==> config.mk <==
export PLATFORM = asap7
export DESIGN_NAME = sevenseg_mux_driver
export DESIGN_NICKNAME = d
export VERILOG_FILES = /design/src/rtl/sevenseg_pkg.sv /design/src/rtl/sevenseg_bin2bcd.sv /design/src/rtl/sevenseg_mux_driver.sv
export SDC_FILE = /design/constraint.sdc
export NUM_CORES = 1
export LEC_CHECK = 0
export BUFFER_PORTS_ARGS = -buffer_cell BUFx4_ASAP7_75t_R
export CORE_ASPECT_RATIO = 0.75
export CORE_UTILIZATION = 49
export CORNER = TC
export DETAILED_ROUTE_END_ITERATION = 8
export GPL_ROUTABILITY_DRIVEN = 0
export MAX_ROUTING_LAYER = M5
export PLACE_DENSITY = 0.75
export SKIP_LAST_GASP = 1
export SLEW_MARGIN = 15
export SYNTH_ARGS = -nofsm -noshare
export SYNTH_HDL_FRONTEND = slang
export SYNTH_HIERARCHICAL = 1
export SYNTH_MINIMUM_KEEP_SIZE = 0
export SYNTH_SLANG_ARGS = --single-unit
==> constraint.sdc <==
# times in ps, capacitances in fF
create_clock -name clk -period 280 [get_ports clk]
set_input_delay 14 -clock clk [delete_from_list [all_inputs] [get_ports clk]]
set_output_delay 14 -clock clk [all_outputs]
set_load 2 [all_outputs]
==> src/rtl/sevenseg_pkg.sv <==
// Shared constants, FSM encoding and helper functions for the multiplexed seven-segment driver.
// Segment order is {g,f,e,d,c,b,a}, active-low.
package sevenseg_pkg;

    localparam logic [6:0] SEG_0     = 7'h40;
    localparam logic [6:0] SEG_1     = 7'h79;
    localparam logic [6:0] SEG_2     = 7'h24;
    localparam logic [6:0] SEG_3     = 7'h30;
    localparam logic [6:0] SEG_4     = 7'h19;
    localparam logic [6:0] SEG_5     = 7'h12;
    localparam logic [6:0] SEG_6     = 7'h02;
    localparam logic [6:0] SEG_7     = 7'h78;
    localparam logic [6:0] SEG_8     = 7'h00;
    localparam logic [6:0] SEG_9     = 7'h10;
    localparam logic [6:0] SEG_BLANK = 7'h7F;
    localparam logic [6:0] SEG_DASH  = 7'h3F;

    typedef enum logic [1:0] {
        IDLE,
        SHIFT,
        STORE,
        COMMIT
    } state_t;

    // Nibbles needed to hold 2^width-1 in BCD: ceil((width+2)/3).
    function automatic int bcd_nibbles(input int width);
        return (width + 4) / 3;
    endfunction

    function automatic logic [6:0] seg_decode(input logic [3:0] digit);
        logic [6:0] s;
        case (digit)
            4'd0:    s = SEG_0;
            4'd1:    s = SEG_1;
            4'd2:    s = SEG_2;
            4'd3:    s = SEG_3;
            4'd4:    s = SEG_4;
            4'd5:    s = SEG_5;
            4'd6:    s = SEG_6;
            4'd7:    s = SEG_7;
            4'd8:    s = SEG_8;
            4'd9:    s = SEG_9;
            default: s = SEG_BLANK;
        endcase
        return s;
    endfunction

endpackage

==> src/rtl/sevenseg_bin2bcd.sv <==
// One-channel shift-add-3 (double-dabble) binary to BCD converter, CH_W shift cycles per start.
// bcd carries the low DIG_PER_CH digits; ovf flags any nonzero digit above them.
module sevenseg_bin2bcd
    import sevenseg_pkg::*;
#(
    parameter int CH_W       = 8,
    parameter int DIG_PER_CH = 4
) (
    input  logic                    clk,
    input  logic                    rst_n,
    input  logic                    start,
    input  logic [CH_W-1:0]         bin,
    output logic                    busy,
    output logic [4*DIG_PER_CH-1:0] bcd,
    output logic                    ovf
);

    localparam int NIB    = bcd_nibbles(CH_W);
    localparam int BCD_W  = 4 * NIB;
    localparam int SHOW_W = 4 * DIG_PER_CH;
    localparam int CNT_W  = $clog2(CH_W + 1);

    logic [CH_W-1:0]  bin_reg;
    logic [BCD_W-1:0] acc_reg;
    logic [BCD_W-1:0] acc_adj;
    logic [CNT_W-1:0] cnt_reg;
    logic             active_reg;
    logic             last_shift;

    genvar gi;
    generate
        for (gi = 0; gi < NIB; gi++) begin : g_adj
            assign acc_adj[gi*4 +: 4] = (acc_reg[gi*4 +: 4] >= 4'd5) ?
                                        acc_reg[gi*4 +: 4] + 4'd3 : acc_reg[gi*4 +: 4];
        end
    endgenerate

    assign last_shift = (cnt_reg == CNT_W'(CH_W - 1));

    always_ff @(posedge clk) begin
        if (!rst_n) begin
            bin_reg    <= '0;
            acc_reg    <= '0;
            cnt_reg    <= '0;
            active_reg <= 1'b0;
        end else if (start) begin
            bin_reg    <= bin;
            acc_reg    <= '0;
            cnt_reg    <= '0;
            active_reg <= 1'b1;
        end else if (active_reg) begin
            acc_reg <= {acc_adj[BCD_W-2:0], bin_reg[CH_W-1]};
            bin_reg <= bin_reg << 1;
            cnt_reg <= cnt_reg + 1'b1;
            if (last_shift) begin
                active_reg <= 1'b0;
            end
        end
    end

    // Drops on the final shift cycle so the sequencer moves on without a dead cycle.
    assign busy = active_reg && !last_shift;

    generate
        if (BCD_W > SHOW_W) begin : g_trunc
            assign bcd = acc_reg[SHOW_W-1:0];
            assign ovf = |acc_reg[BCD_W-1:SHOW_W];
        end else begin : g_ext
            assign bcd = SHOW_W'(acc_reg);
            assign ovf = 1'b0;
        end
    endgenerate

endmodule

==> src/rtl/sevenseg_mux_driver.sv <==
// Multiplexed seven-segment driver: sequential BCD conversion of NUM_CH values, atomic commit, digit scan.
// Optional blink support is compiled in with SEVENSEG_BLINK_EN.
module sevenseg_mux_driver
    import sevenseg_pkg::*;
#(
    parameter int NUM_CH     = 2,
    parameter int CH_W       = 8,
    parameter int DIG_PER_CH = 4,
    parameter int REFRESH_W  = 17
) (
    input  logic                         clk,
    input  logic                         rst_n,
    input  logic                         load,
    input  logic [NUM_CH*CH_W-1:0]       values,
`ifdef SEVENSEG_BLINK_EN
    input  logic [NUM_CH-1:0]            blink,
`endif
    output logic                         busy,
    output logic                         done,
    output logic [6:0]                   seg,
    output logic [NUM_CH*DIG_PER_CH-1:0] an
);

    localparam int NUM_DIG  = NUM_CH * DIG_PER_CH;
    localparam int DIG_W    = 4 * DIG_PER_CH;
    localparam int IDX_W    = (NUM_DIG > 1) ? $clog2(NUM_DIG) : 1;
    localparam int CH_IDX_W = (NUM_CH > 1) ? $clog2(NUM_CH) : 1;

    state_t                state_reg, state_next;
    logic [CH_IDX_W-1:0]   ch_reg;
    logic [CH_IDX_W-1:0]   ch_inc;
    logic [CH_W-1:0]       shadow_reg  [NUM_CH];
    logic [DIG_W-1:0]      staging_reg [NUM_CH];
    logic [DIG_W-1:0]      disp_reg    [NUM_CH];
    logic [NUM_CH-1:0]     stg_ovf_reg;
    logic [NUM_CH-1:0]     disp_ovf_reg;

    logic                  conv_start;
    logic [CH_W-1:0]       conv_bin;
    logic                  conv_busy;
    logic [DIG_W-1:0]      conv_bcd;
    logic                  conv_ovf;

    logic [REFRESH_W-1:0]  refresh_reg;
    logic [IDX_W-1:0]      idx_reg;
    logic [NUM_DIG-1:0]    an_reg;
    logic [6:0]            seg_reg;
    logic [6:0]            digit_seg [NUM_DIG];

    assign ch_inc = ch_reg + 1'b1;

    sevenseg_bin2bcd #(
        .CH_W       (CH_W),
        .DIG_PER_CH (DIG_PER_CH)
    ) u_bin2bcd (
        .clk   (clk),
        .rst_n (rst_n),
        .start (conv_start),
        .bin   (conv_bin),
        .busy  (conv_busy),
        .bcd   (conv_bcd),
        .ovf   (conv_ovf)
    );

    always_ff @(posedge clk) begin
        if (!rst_n) begin
            state_reg <= IDLE;
        end else begin
            state_reg <= state_next;
        end
    end

    // The converter is kicked from IDLE (channel 0, straight from the inputs) and from STORE (next channel).
    always_comb begin
        state_next = state_reg;
        conv_start = 1'b0;
        conv_bin   = values[CH_W-1:0];
        case (state_reg)
            IDLE: begin
                if (load) begin
                    conv_start = 1'b1;
                    state_next = SHIFT;
                end
            end
            SHIFT: begin
                if (!conv_busy) begin
                    state_next = STORE;
                end
            end
            STORE: begin
                if (ch_reg == CH_IDX_W'(NUM_CH - 1)) begin
                    state_next = COMMIT;
                end else begin
                    conv_start = 1'b1;
                    conv_bin   = shadow_reg[ch_inc];
                    state_next = SHIFT;
                end
            end
            COMMIT: state_next = IDLE;
            default: state_next = IDLE;
        endcase
    end

    always_ff @(posedge clk) begin
        if (!rst_n) begin
            ch_reg       <= '0;
            stg_ovf_reg  <= '0;
            disp_ovf_reg <= '0;
            for (int i = 0; i < NUM_CH; i++) begin
                shadow_reg[i]  <= '0;
                staging_reg[i] <= '0;
                disp_reg[i]    <= '0;
            end
        end else begin
            case (state_reg)
                IDLE: begin
                    if (load) begin
                        ch_reg <= '0;
                        for (int i = 0; i < NUM_CH; i++) begin
                            shadow_reg[i] <= values[i*CH_W +: CH_W];
                        end
                    end
                end
                STORE: begin
                    staging_reg[ch_reg] <= conv_bcd;
                    stg_ovf_reg[ch_reg] <= conv_ovf;
                    ch_reg              <= ch_inc;
                end
                COMMIT: begin
                    disp_ovf_reg <= stg_ovf_reg;
                    for (int i = 0; i < NUM_CH; i++) begin
                        disp_reg[i] <= staging_reg[i];
                    end
                end
                default: ;
            endcase
        end
    end

    assign busy = (state_reg != IDLE);
    assign done = (state_reg == COMMIT);

`ifdef SEVENSEG_BLINK_EN
    logic [23:0] blink_cnt_reg;

    always_ff @(posedge clk) begin
        if (!rst_n) begin
            blink_cnt_reg <= '0;
        end else begin
            blink_cnt_reg <= blink_cnt_reg + 1'b1;
        end
    end
`endif

    genvar gi;
    generate
        for (gi = 0; gi < NUM_DIG; gi++) begin : g_digit
            localparam int C = gi / DIG_PER_CH;
            localparam int P = gi % DIG_PER_CH;
            logic [3:0] nib;
            logic       upper_zero;
            logic       blink_off;

            assign nib        = disp_reg[C][P*4 +: 4];
            assign upper_zero = (disp_reg[C][DIG_W-1:P*4] == '0);
`ifdef SEVENSEG_BLINK_EN
            assign blink_off  = blink[C] && !blink_cnt_reg[23];
`else
            assign blink_off  = 1'b0;
`endif

            always_comb begin
                digit_seg[gi] = seg_decode(nib);
                if (blink_off) begin
                    digit_seg[gi] = SEG_BLANK;
                end else if (disp_ovf_reg[C]) begin
                    digit_seg[gi] = SEG_DASH;
                end else if ((P != 0) && upper_zero) begin
                    digit_seg[gi] = SEG_BLANK;
                end
            end
        end
    endgenerate

    // an and seg are both registered from idx_reg so they always switch together.
    always_ff @(posedge clk) begin
        if (!rst_n) begin
            refresh_reg <= '0;
            idx_reg     <= '0;
            an_reg      <= '1;
            seg_reg     <= SEG_BLANK;
        end else begin
            refresh_reg <= refresh_reg + 1'b1;
            if (refresh_reg == '1) begin
                idx_reg <= (idx_reg == IDX_W'(NUM_DIG - 1)) ? '0 : idx_reg + 1'b1;
            end
            an_reg  <= ~(NUM_DIG'(1) << idx_reg);
            seg_reg <= digit_seg[idx_reg];
        end
    end

    assign an  = an_reg;
    assign seg = seg_reg;

endmodule

==> metrics.txt, run 1 <==
run status complete, but fails checks; violated checks setup timing; CTS tree done; Die Ht 15.14 um; xor/xnor share of the synthesized area 0.02429; FILL cells 1123; first-pass GRT wire length 3502 um; Initial DRT Pass Iterations 4; Die ar. 295.6 sq um; Worst-Margin Slew 88.80 ps; most frequent CP cell OR3x1; drt total wl 2177 um; adder-cell share of the synthesized area 0.002326; Async SR Flop Fraction 0; root buf cell BUFx4; yosys warns 33; Syn Inst Count 917; Final Hold Vio Count 0; Sw Pwr 384.5 uW; DR WL/cell 1.933 um; RSZ-0062 raised after global routing true; Pwr Total 1.509 mW; MaxCap Viol Count 0; CP endpoint kind flip-flop; Final WS setup -11.32 ps; Synth top area share 0.3695; Critical-path top delay cell DFFHQNx1; kind of critical path reg -> reg; port bufs 35; syn nets 936; Worst Skew 5.894 ps; vias in the first global route 7085; f_max 3433 MHz; Seq pwr share 0.433; Main synth FF type DFFHQNx1; Max stage delay on crit path 54 ps; leakage power 139.2 nW; die width 19.52 um; clock sinks 143; Post-DP HPWL ~1500 um; Tightest Hold Check Type in -> reg; Comb power frac 0.135; share of layout cells above drive strength 1 0.3971; cell internal pwr approximately 1.1 mW; Max VDD drop about 0.0055 V; slew margin rel. 0.7225; required time worst endpoint 350 ps; Tcrit/Tclk final 1.040; largest family of logic cells by synthesized area compound AO/OA/AOI/OAI gates; critical-path maximum fanout 3; 1st-iter DRT viols between 300 and 400; via count 8080; Worst-Skew Late Latency 85 ps; compound-gate portion of the synthesized area 0.2807; clock buffer depth 2; fin. max-slew vios 0; synthesis-to-layout area growth 15.65%; Startpoint Class flip-flop; Yosys cell types 38; clock-pin slew on the worst setup and hold paths 17 ps; Overflow after GRT 0; drt drc 0; end-of-flow core utilization 0.5756; synth top area cells DFFHQNx1, OA211x2, NAND2x1; clock power share 0.431; count leader, synth DFFHQNx1; FP Rows 48; most frequent cells after synthesis DFFHQNx1, NAND2x1, OA211x2, INVx1, AO21x1; Worst EP arrival approximately 360 ps; Simple-Gate Fraction of Synth Area 0.2289; Yosys top cell by area DFFHQNx1; Syn Area/Cell 0.1231 sq um; CORE AREA 226.7 sq um; Tmin final 291.3 ps; number of nets in the layout about 1.0k; I/O Pins 36; Initial Utilization 0.4977; H-tree levels 4; CP cell instances OR5x1, OR4x2, OR3x1, OR3x1, NAND2x1, AND3x2; total power divided by cell area 11560 nW/um^2; gr usage total 0.1181; final setup fails 6; routed vias/inst 7.176; largest net degree at the start of global routing 58; CTS Buf Count 17; ANT nets after route 0; Netlist Area Pre-Place between 100 and 150 sq um; FF+latch count, synth 143; Switching Fraction 0.2548; Diodes inserted 0; sequential fraction of the synthesis area 0.3695
## logic make-up (layout without fill, tap and decap cells)
group,count (synthesis),count (layout)
adders and majority gates,2,2
xor gates and xnor gates,17,17
AOI/OAI and AO/OA,289,289
buffers and inverters,178,291
other,1,1
and+or+nand+nor,287,287
DFF,143,143
## layout by cell type, fill, tap and decap left out, types with 36 or more instances in the layout
cell / n
DFFHQNx1: 142
NAND2x1: 116
OA211x2: 103
INVx1: 101
AO21x1: 82
BUFx3: 75
OA21x2: 41
AND3x1: 40
BUFx4: 38
BUFx2: 36
## routing by layer
metal / wire length (um) / track usage / vias to the layer above
M1: - / - / 3355
M4: 174 / 0.02526 / 20
M7: 0 / - / -
M6: 0 / - / 0
M5: 20 / 0.01683 / 0
M3: 1003 / 0.1675 / 380
M2: 978 / 0.2323 / 4325
## repair_timing
action / 4_1_cts / 5_1_grt
hold buffers: 36 / 0
pin swaps: 6 / 3
resized for setup: 4 / 3
hold endpoints to repair: 21 / 0
gates cloned: 2 / 0
setup buffers: 2 / 4
setup endpoints to repair: 6 / 10
## through the flow
step | TNS (ps) | cell area [sq um] | hold slack [ps] | setup WS (ps) | instances
2_1_floorplan | -392.8 | 113.6 | 31.16 | -41.43 | 917
3_3_place_gp | -30.90 | 120.7 | 53.65 | -13.23 | 1051
3_5_place_dp | -36.15 | 120.7 | 53.38 | -15.20 | 1051
4_1_cts | -31.42 | 130.1 | 6.881 | -9.705 | 1123
5_1_grt | -95.86 | 130.5 | 3.721 | -19.60 | 1126
6_report | -43.85 | 130.5 | 9.623 | -11.32 | 1126
## worst max-delay path: cells and delay by family, from the launching register on
family,cells,cell delay (ps)
flip-flops,1,54
AND/OR/NAND/NOR,6,222
## area by class of cell
| cell class | instances | area [sq um] | share of cell area |
|---|---|---|---|
| inverters | 103 | 4.578 | 0.03508 |
| clock inverters | 10 | 1.458 | 0.01117 |
| multi-input cells | 595 | 60.93 | 0.4669 |
| repair buffers | 156 | 14.22 | 0.1089 |
| tie cells | 1 | 0.04374 | 0.0003352 |
| well taps | 96 | 2.799 | 0.02145 |
| flip-flops and latches | 143 | 41.71 | 0.3196 |
| clock buffers | 22 | 4.768 | 0.03653 |
## path summary, 6_finish.rpt
path                              start  slack (ps)  cells after the start                                end
max reg2reg   refresh_reg[3]$_SDFF_PN0_         -11                      6         refresh_reg[15]$_SDFF_PN0_
min                           values[0]          10                      5  u_bin2bcd/bin_reg[0]$_SDFFE_PN0P_
min reg2reg  refresh_reg[16]$_SDFF_PN0_          55                      1         refresh_reg[16]$_SDFF_PN0_
max           refresh_reg[3]$_SDFF_PN0_         -11                      6         refresh_reg[15]$_SDFF_PN0_
## power by group through the flow
| stage | combinational, mW | clock, mW | sequential (mW) |
|---|---|---|---|
| after floorplan | 0.171 | 0 | 0.672 |
| after global placement | 0.190 | 0 | 0.674 |
| after detailed placement | 0.191 | 0 | 0.674 |
| after CTS | 0.202 | 0.654 | 0.654 |
| after global routing | 0.214 | 0.676 | 0.654 |
| final | 0.204 | 0.651 | 0.654 |
(Power assumes the default switching activity.)
==> inputs of run 2 (changes only) <==
--- a/config.mk
+++ b/config.mk
@@ -9,9 +9,9 @@
 export CORE_ASPECT_RATIO = 0.75
 export CORE_UTILIZATION = 49
 export CORNER = TC
+export CTS_BUF_LIST = BUFx8_ASAP7_75t_R
 export DETAILED_ROUTE_END_ITERATION = 8
 export GPL_ROUTABILITY_DRIVEN = 0
-export MAX_ROUTING_LAYER = M5
 export PLACE_DENSITY = 0.75
 export SKIP_LAST_GASP = 1
 export SLEW_MARGIN = 15
==> run 2 against run 1 <==
  * Worst setup slack about the same
  * Sequential share of layout area up 0.99 points
  * Total power is 11% lower
  * The flow still finishes with violations (setup timing)
  * Clock skew shrank 1.2 ps
  * Utilization is 1.7 points lower
  * Sequential cell count is the same
  * Highest routed layer unchanged
  * Clock-buffer cell count down 5
  * Critical path depth unchanged
  * Routed wire length shrank 5.5%
  * Largest power group unchanged
  * Final cell count down 2.8%
==> metrics.txt, run 2 (same netlist as run 1, synthesis figures left out) <==
run status complete, but fails checks; violated checks setup timing; required time worst endpoint 331 ps (-19 ps); commonest non-fill, non-tap cell in the layout DFFHQNx1; first-pass GRT wire length 3343 um (-4.5%); Initial DRT Pass Iterations 4 (unchanged); CTS tree done; largest net degree at the start of global routing 53 (-8.6%); Tmin final 291.3 ps (-0.02480 ps); most frequent CP cell OR3x1; die width 19.52 um (unchanged); post-route setup TNS -33.26 ps (+10.60 ps); Overflow after GRT 0 (unchanged); register area 41.70 sq um (about the same); Final Hold Vio Count 0 (unchanged); drt total wl 2058 um (-5.5%); RSZ-0062 raised after global routing true; share of layout cells above drive strength 1 0.3758 (-0.02134); Worst Skew 4.681 ps (-1.213 ps); Worst-Margin Slew 87.12 ps (-1.671 ps); clock-pin slew on the worst setup and hold paths 18 ps (+2 ps); CP cell instances OR5x1, OR4x2, OR3x1, OR3x1, NAND2x1, AND3x2; CTS Buf Count 17 (unchanged); synthesis-to-layout area growth 12.14%; port bufs 35 (unchanged); root buf cell BUFx8; Final WS setup -11.30 ps (+0.02480 ps); Max stage delay on crit path 54 ps (about the same); Worst-Skew Late Latency 64 ps (-21 ps); drt drc 0 (unchanged); placed insts 1051 (unchanged); Post-DP HPWL 1521 um (+1.1%); kind of critical path reg -> reg; area of the multi-input gates 60.87 sq um (about the same); CORE AREA 226.7 sq um (unchanged); gr usage total 0.08579 (-0.03234); ANT nets after route 0 (unchanged); critical-path maximum fanout 4 (+1); most frequent cells in the layout DFFHQNx1, NAND2x1, OA211x2; Initial Utilization 0.4977 (unchanged); CP endpoint kind flip-flop; Worst EP arrival 342 ps (-19 ps); I/O Pins 36 (unchanged); Pwr Total 1.339 mW (-11%); FILL cells 1119 (-0.36%); 1st-iter DRT viols 245 (-20%); total power divided by cell area 10580 nW/um^2 (-8.5%); final setup fails 4 (-2); Diodes inserted 0 (unchanged); Die ar. 295.6 sq um (unchanged); FP Rows 48 (unchanged); via count 8023 (-0.71%); Critical-path top delay cell DFFHQNx1; leakage power 133.4 nW (-4.2%); fin cells 1094 (-2.8%); MaxCap Viol Count 0 (unchanged); clock sinks 143 (unchanged); Tightest Hold Check Type in -> reg; slew margin rel. 0.7277 (+0.005223); H-tree levels 4 (unchanged); Tcrit/Tclk final 1.040 (about the same); routed vias/inst 7.334 (+2.2%); Max VDD drop 0.003983 V (-28%); clock buffer depth 2 (unchanged); number of nets in the layout 1004 (-3.1%); f_max 3433 MHz (about the same); DR WL/cell 1.881 um (-2.7%); Startpoint Class flip-flop; fin. max-slew vios 0 (unchanged); vias in the first global route 6946 (-2.0%); Die Ht 15.14 um (unchanged)
run 2: timing repair:
item | CTS | global route
resized for setup | 3 | 3
hold buffers | 8 | 0
hold endpoints to repair | 8 | 0
pin swaps | 6 | 5
setup endpoints to repair | 6 | 10
setup buffers | 2 | 2
run 2: final timing paths:
kind / from / endpoint / slack, ps / depth (start not counted)
setup reg to reg: refresh_reg[0]$_SDFF_PN0_ / refresh_reg[15]$_SDFF_PN0_ / -11 / 6
hold / removal: values[12] / shadow_reg[1][4]$_SDFFCE_PN0P_ / 5 / 3
setup / recovery: refresh_reg[0]$_SDFF_PN0_ / refresh_reg[15]$_SDFF_PN0_ / -11 / 6
hold reg to reg: refresh_reg[16]$_SDFF_PN0_ / refresh_reg[16]$_SDFF_PN0_ / 54 / 1
run 2: layer usage:
metal	vias up	track usage	wire length, um
M7	-	0	0
M6	0	0	0
M5	0	0.01571	21
M4	28	0.02526	172
M3	424	0.1552	939
M2	4280	0.2221	925
M1	3291	-	-
run 2: layout make-up:
class	count	share of cell area
clock buffer	17	0.02350
clock inverter	15	0.01406
inverter	103	0.03618
multi-input combinational	595	0.4810
sequential	143	0.3295
tap	96	0.02212
tie	1	0.0003456
timing repair buffer	124	0.09332
run 2: report_power, final:
part / switching, mW / internal [mW] / leakage (nW)
clock network: 0.258 / 0.233 / 5.67
registers: 0.0178 / 0.635 / 31.5
logic: 0.0915 / 0.103 / 96.2
run 2: worst max-delay path, delay by kind of cell (launching register included):
kind / cells / cell delay, ps
DFF: 1 / 54
and+or+nand+nor: 6 / 223
run 2: metrics by stage:
| step | hold slack, ps | setup slack, ps | instance area (sq um) | utilization |
|---|---|---|---|---|
| finish | 5.171 | -11.30 | 126.6 | 0.5581 |
| global route | 1.248 | -19.08 | 126.6 | 0.5581 |
| global placement | 53.58 | -13.30 | 120.7 | 0.5325 |
| detailed placement | 53.67 | -15.04 | 120.7 | 0.5325 |
| CTS | 2.980 | -11.72 | 126.4 | 0.5573 |
| floorplan | 31.16 | -41.43 | 113.6 | - |
==> inputs of run 3 (changes only) <==
--- a/config.mk
+++ b/config.mk
@@ -7,12 +7,12 @@
 export LEC_CHECK = 0
 export BUFFER_PORTS_ARGS = -buffer_cell BUFx4_ASAP7_75t_R
 export CORE_ASPECT_RATIO = 0.75
-export CORE_UTILIZATION = 49
+export CORE_UTILIZATION = 35
 export CORNER = TC
 export CTS_BUF_LIST = BUFx8_ASAP7_75t_R
 export DETAILED_ROUTE_END_ITERATION = 8
 export GPL_ROUTABILITY_DRIVEN = 0
-export PLACE_DENSITY = 0.75
+export PLACE_DENSITY = 0.59
 export SKIP_LAST_GASP = 1
 export SLEW_MARGIN = 15
 export SYNTH_ARGS = -nofsm -noshare
==> run 3 against run 2 <==
  * The flow still finishes with violations (setup timing)
  * Sequential power about the same
  * Cell area increased by 1.7%
  * Routed wire length increased by 8.9%
  * Clock skew increased by 0.78 ps
  * Largest power group unchanged
  * Combinational power about the same
  * Non-clock buffer count increased by 13
  * Global-route usage decreased by 1.7 points
  * Fmax about the same
  * Sequential share of layout area decreased by 0.53 points
  * Hold slack got worse by 0.35 ps
  * Critical path depth unchanged
  * Total power increased by 2.4%
==> metrics.txt, run 3 (same netlist as run 1, synthesis figures left out) <==
r2r startpoint refresh_reg[4]$_SDFF_PN0_; most frequent cells in the layout DFFHQNx1, NAND2x1, OA211x2; Startpoint Class flip-flop; Overflow after GRT 0 (unchanged); Post-DP HPWL 1625 um (+6.8%); Initial Utilization 0.3545 (-0.1431); run status complete, but fails checks; clock sinks 143 (unchanged); CP startpoint refresh_reg[4]$_SDFF_PN0_; CP cell instances OR5x1, OR4x2, OR3x1, OR3x1, NAND2x1, AND3x2; Tcrit/Tclk final 1.041 (about the same); Buf+Inv Stages, Crit Path 0 (unchanged); MaxCap Viol Count 0 (unchanged); drt total wl 2242 um (+8.9%); Die ar. 399.0 sq um (+35%); RSZ-0062 raised after global routing true; largest net degree at the start of global routing 72 (+36%); Hold Path Origin values[10]; die width 22.73 um (+16%); FP Rows 57 (+19%); most frequent CP cell OR3x1; Worst-Margin Slew 112.8 ps (+25.68 ps); Final WS setup -11.46 ps (-0.1646 ps); CORE AREA 318.3 sq um (+40%); f_max 3431 MHz (about the same); root buf cell BUFx8; Pwr Total 1.370 mW (+2.4%); Final Hold Vio Count 0 (unchanged); I/O Pins 36 (unchanged); 1st-iter DRT viols 181 (-26%); H-tree levels 4 (unchanged); Worst-Skew Late Latency 65 ps (+2 ps); Max stage delay on crit path 54 ps (about the same); port bufs 35 (unchanged); gr usage total 0.06881 (-0.01698); end-of-flow core utilization 0.4043 (-0.1538); violated checks setup timing; final setup fails 4 (unchanged); total power divided by cell area 10650 nW/um^2 (+0.67%); required time worst endpoint 331 ps (about the same); Die Ht 17.55 um (+16%); Diodes inserted 0 (unchanged); routed vias/inst 7.228 (-1.4%); crit-path leading delay family simple AND/OR/NAND/NOR gates; DR WL/cell 1.993 um (+5.9%); ANT nets after route 0 (unchanged); Initial DRT Pass Iterations 4 (unchanged); Max VDD drop 0.003802 V (-4.5%); fin. max-slew vios 0 (unchanged); kind of critical path reg -> reg; first-pass GRT wire length 3511 um (+5.0%); CTS tree done; vias in the first global route 6958 (+0.17%); share of layout cells above drive strength 1 0.3848 (+0.009016); Worst EP arrival 343 ps (about the same); Worst Skew 5.460 ps (+0.7787 ps); Tmin final 291.5 ps (+0.1646 ps); clock buffer depth 2 (unchanged); via count 8131 (+1.3%); Tightest Hold Check Type in -> reg; commonest non-fill, non-tap cell in the layout DFFHQNx1; drt drc 0 (unchanged); CP endpoint kind flip-flop; Critical-path top delay cell OR5x1; synthesis-to-layout area growth 14.03%; leakage power 135.8 nW (+1.8%); slew margin rel. 0.6475 (-0.08025); number of nets in the layout 1017 (+1.3%); clock-pin slew on the worst setup and hold paths 19 ps (about the same); critical-path maximum fanout 4 (unchanged); CTS Buf Count 17 (unchanged)
==> run 3: path summary, 6_finish.rpt <==
path	to	slack (ps)	cells past startpoint
setup reg to reg	refresh_reg[15]$_SDFF_PN0_	-11	6
setup / recovery	refresh_reg[15]$_SDFF_PN0_	-11	6
hold / removal	shadow_reg[1][2]$_SDFFCE_PN0P_	5	3
hold reg to reg	refresh_reg[16]$_SDFF_PN0_	53	1
==> run 3: cell type report <==
cell class | instances | area [sq um]
clock buffers | 17 | 2.974
fillers | 1569 | 189.6
inverters | 103 | 4.578
tie cells | 1 | 0.04374
repair buffers | 137 | 12.98
multi-input cells | 595 | 60.87
flip-flops and latches | 143 | 41.71
well taps | 114 | 3.324
clock inverters | 15 | 2.202
==> run 3: repair_timing <==
action,CTS,global route
pin swaps,2,5
hold endpoints to repair,8,5
hold buffers,11,5
setup endpoints to repair,5,9
setup buffers,2,2
gates resized for setup,1,3
==> run 3: metal layers <==
metal  wire [um]  global-route usage  vias to the layer above
M7             0                   0                        -
M6             0                   0                        0
M5            34             0.01431                        0
M4           166             0.02208                       31
M3           946              0.1114                      331
M2          1095              0.1924                     4452
M1             -                   -                     3317
==> run 3: metrics by stage <==
stage	cell area, sq um	setup WS, ps	cells	hold slack (ps)	TNS, ps
global placement	121.9	-13.48	1074	54.14	-29.33
CTS	128.1	-12.71	1119	0.3551	-35.38
global route	128.7	-20.96	1125	0.3480	-71.19
floorplan	113.6	-41.43	917	31.16	-392.8
detailed placement	121.9	-15.02	1074	53.58	-37.41
finish	128.7	-11.46	1125	4.820	-29.05
==> run 3: where the power goes <==
part / switching, mW / internal (mW) / total [mW]
Combinational: 0.0925 / 0.106 / 0.198
Clock: 0.280 / 0.239 / 0.520
Sequential: 0.0188 / 0.633 / 0.652
==> run 3: tightest hold or removal path, stage by stage <==
cell     delay [ps]
BUFx2            15
BUFx4            24
OA211x2          31
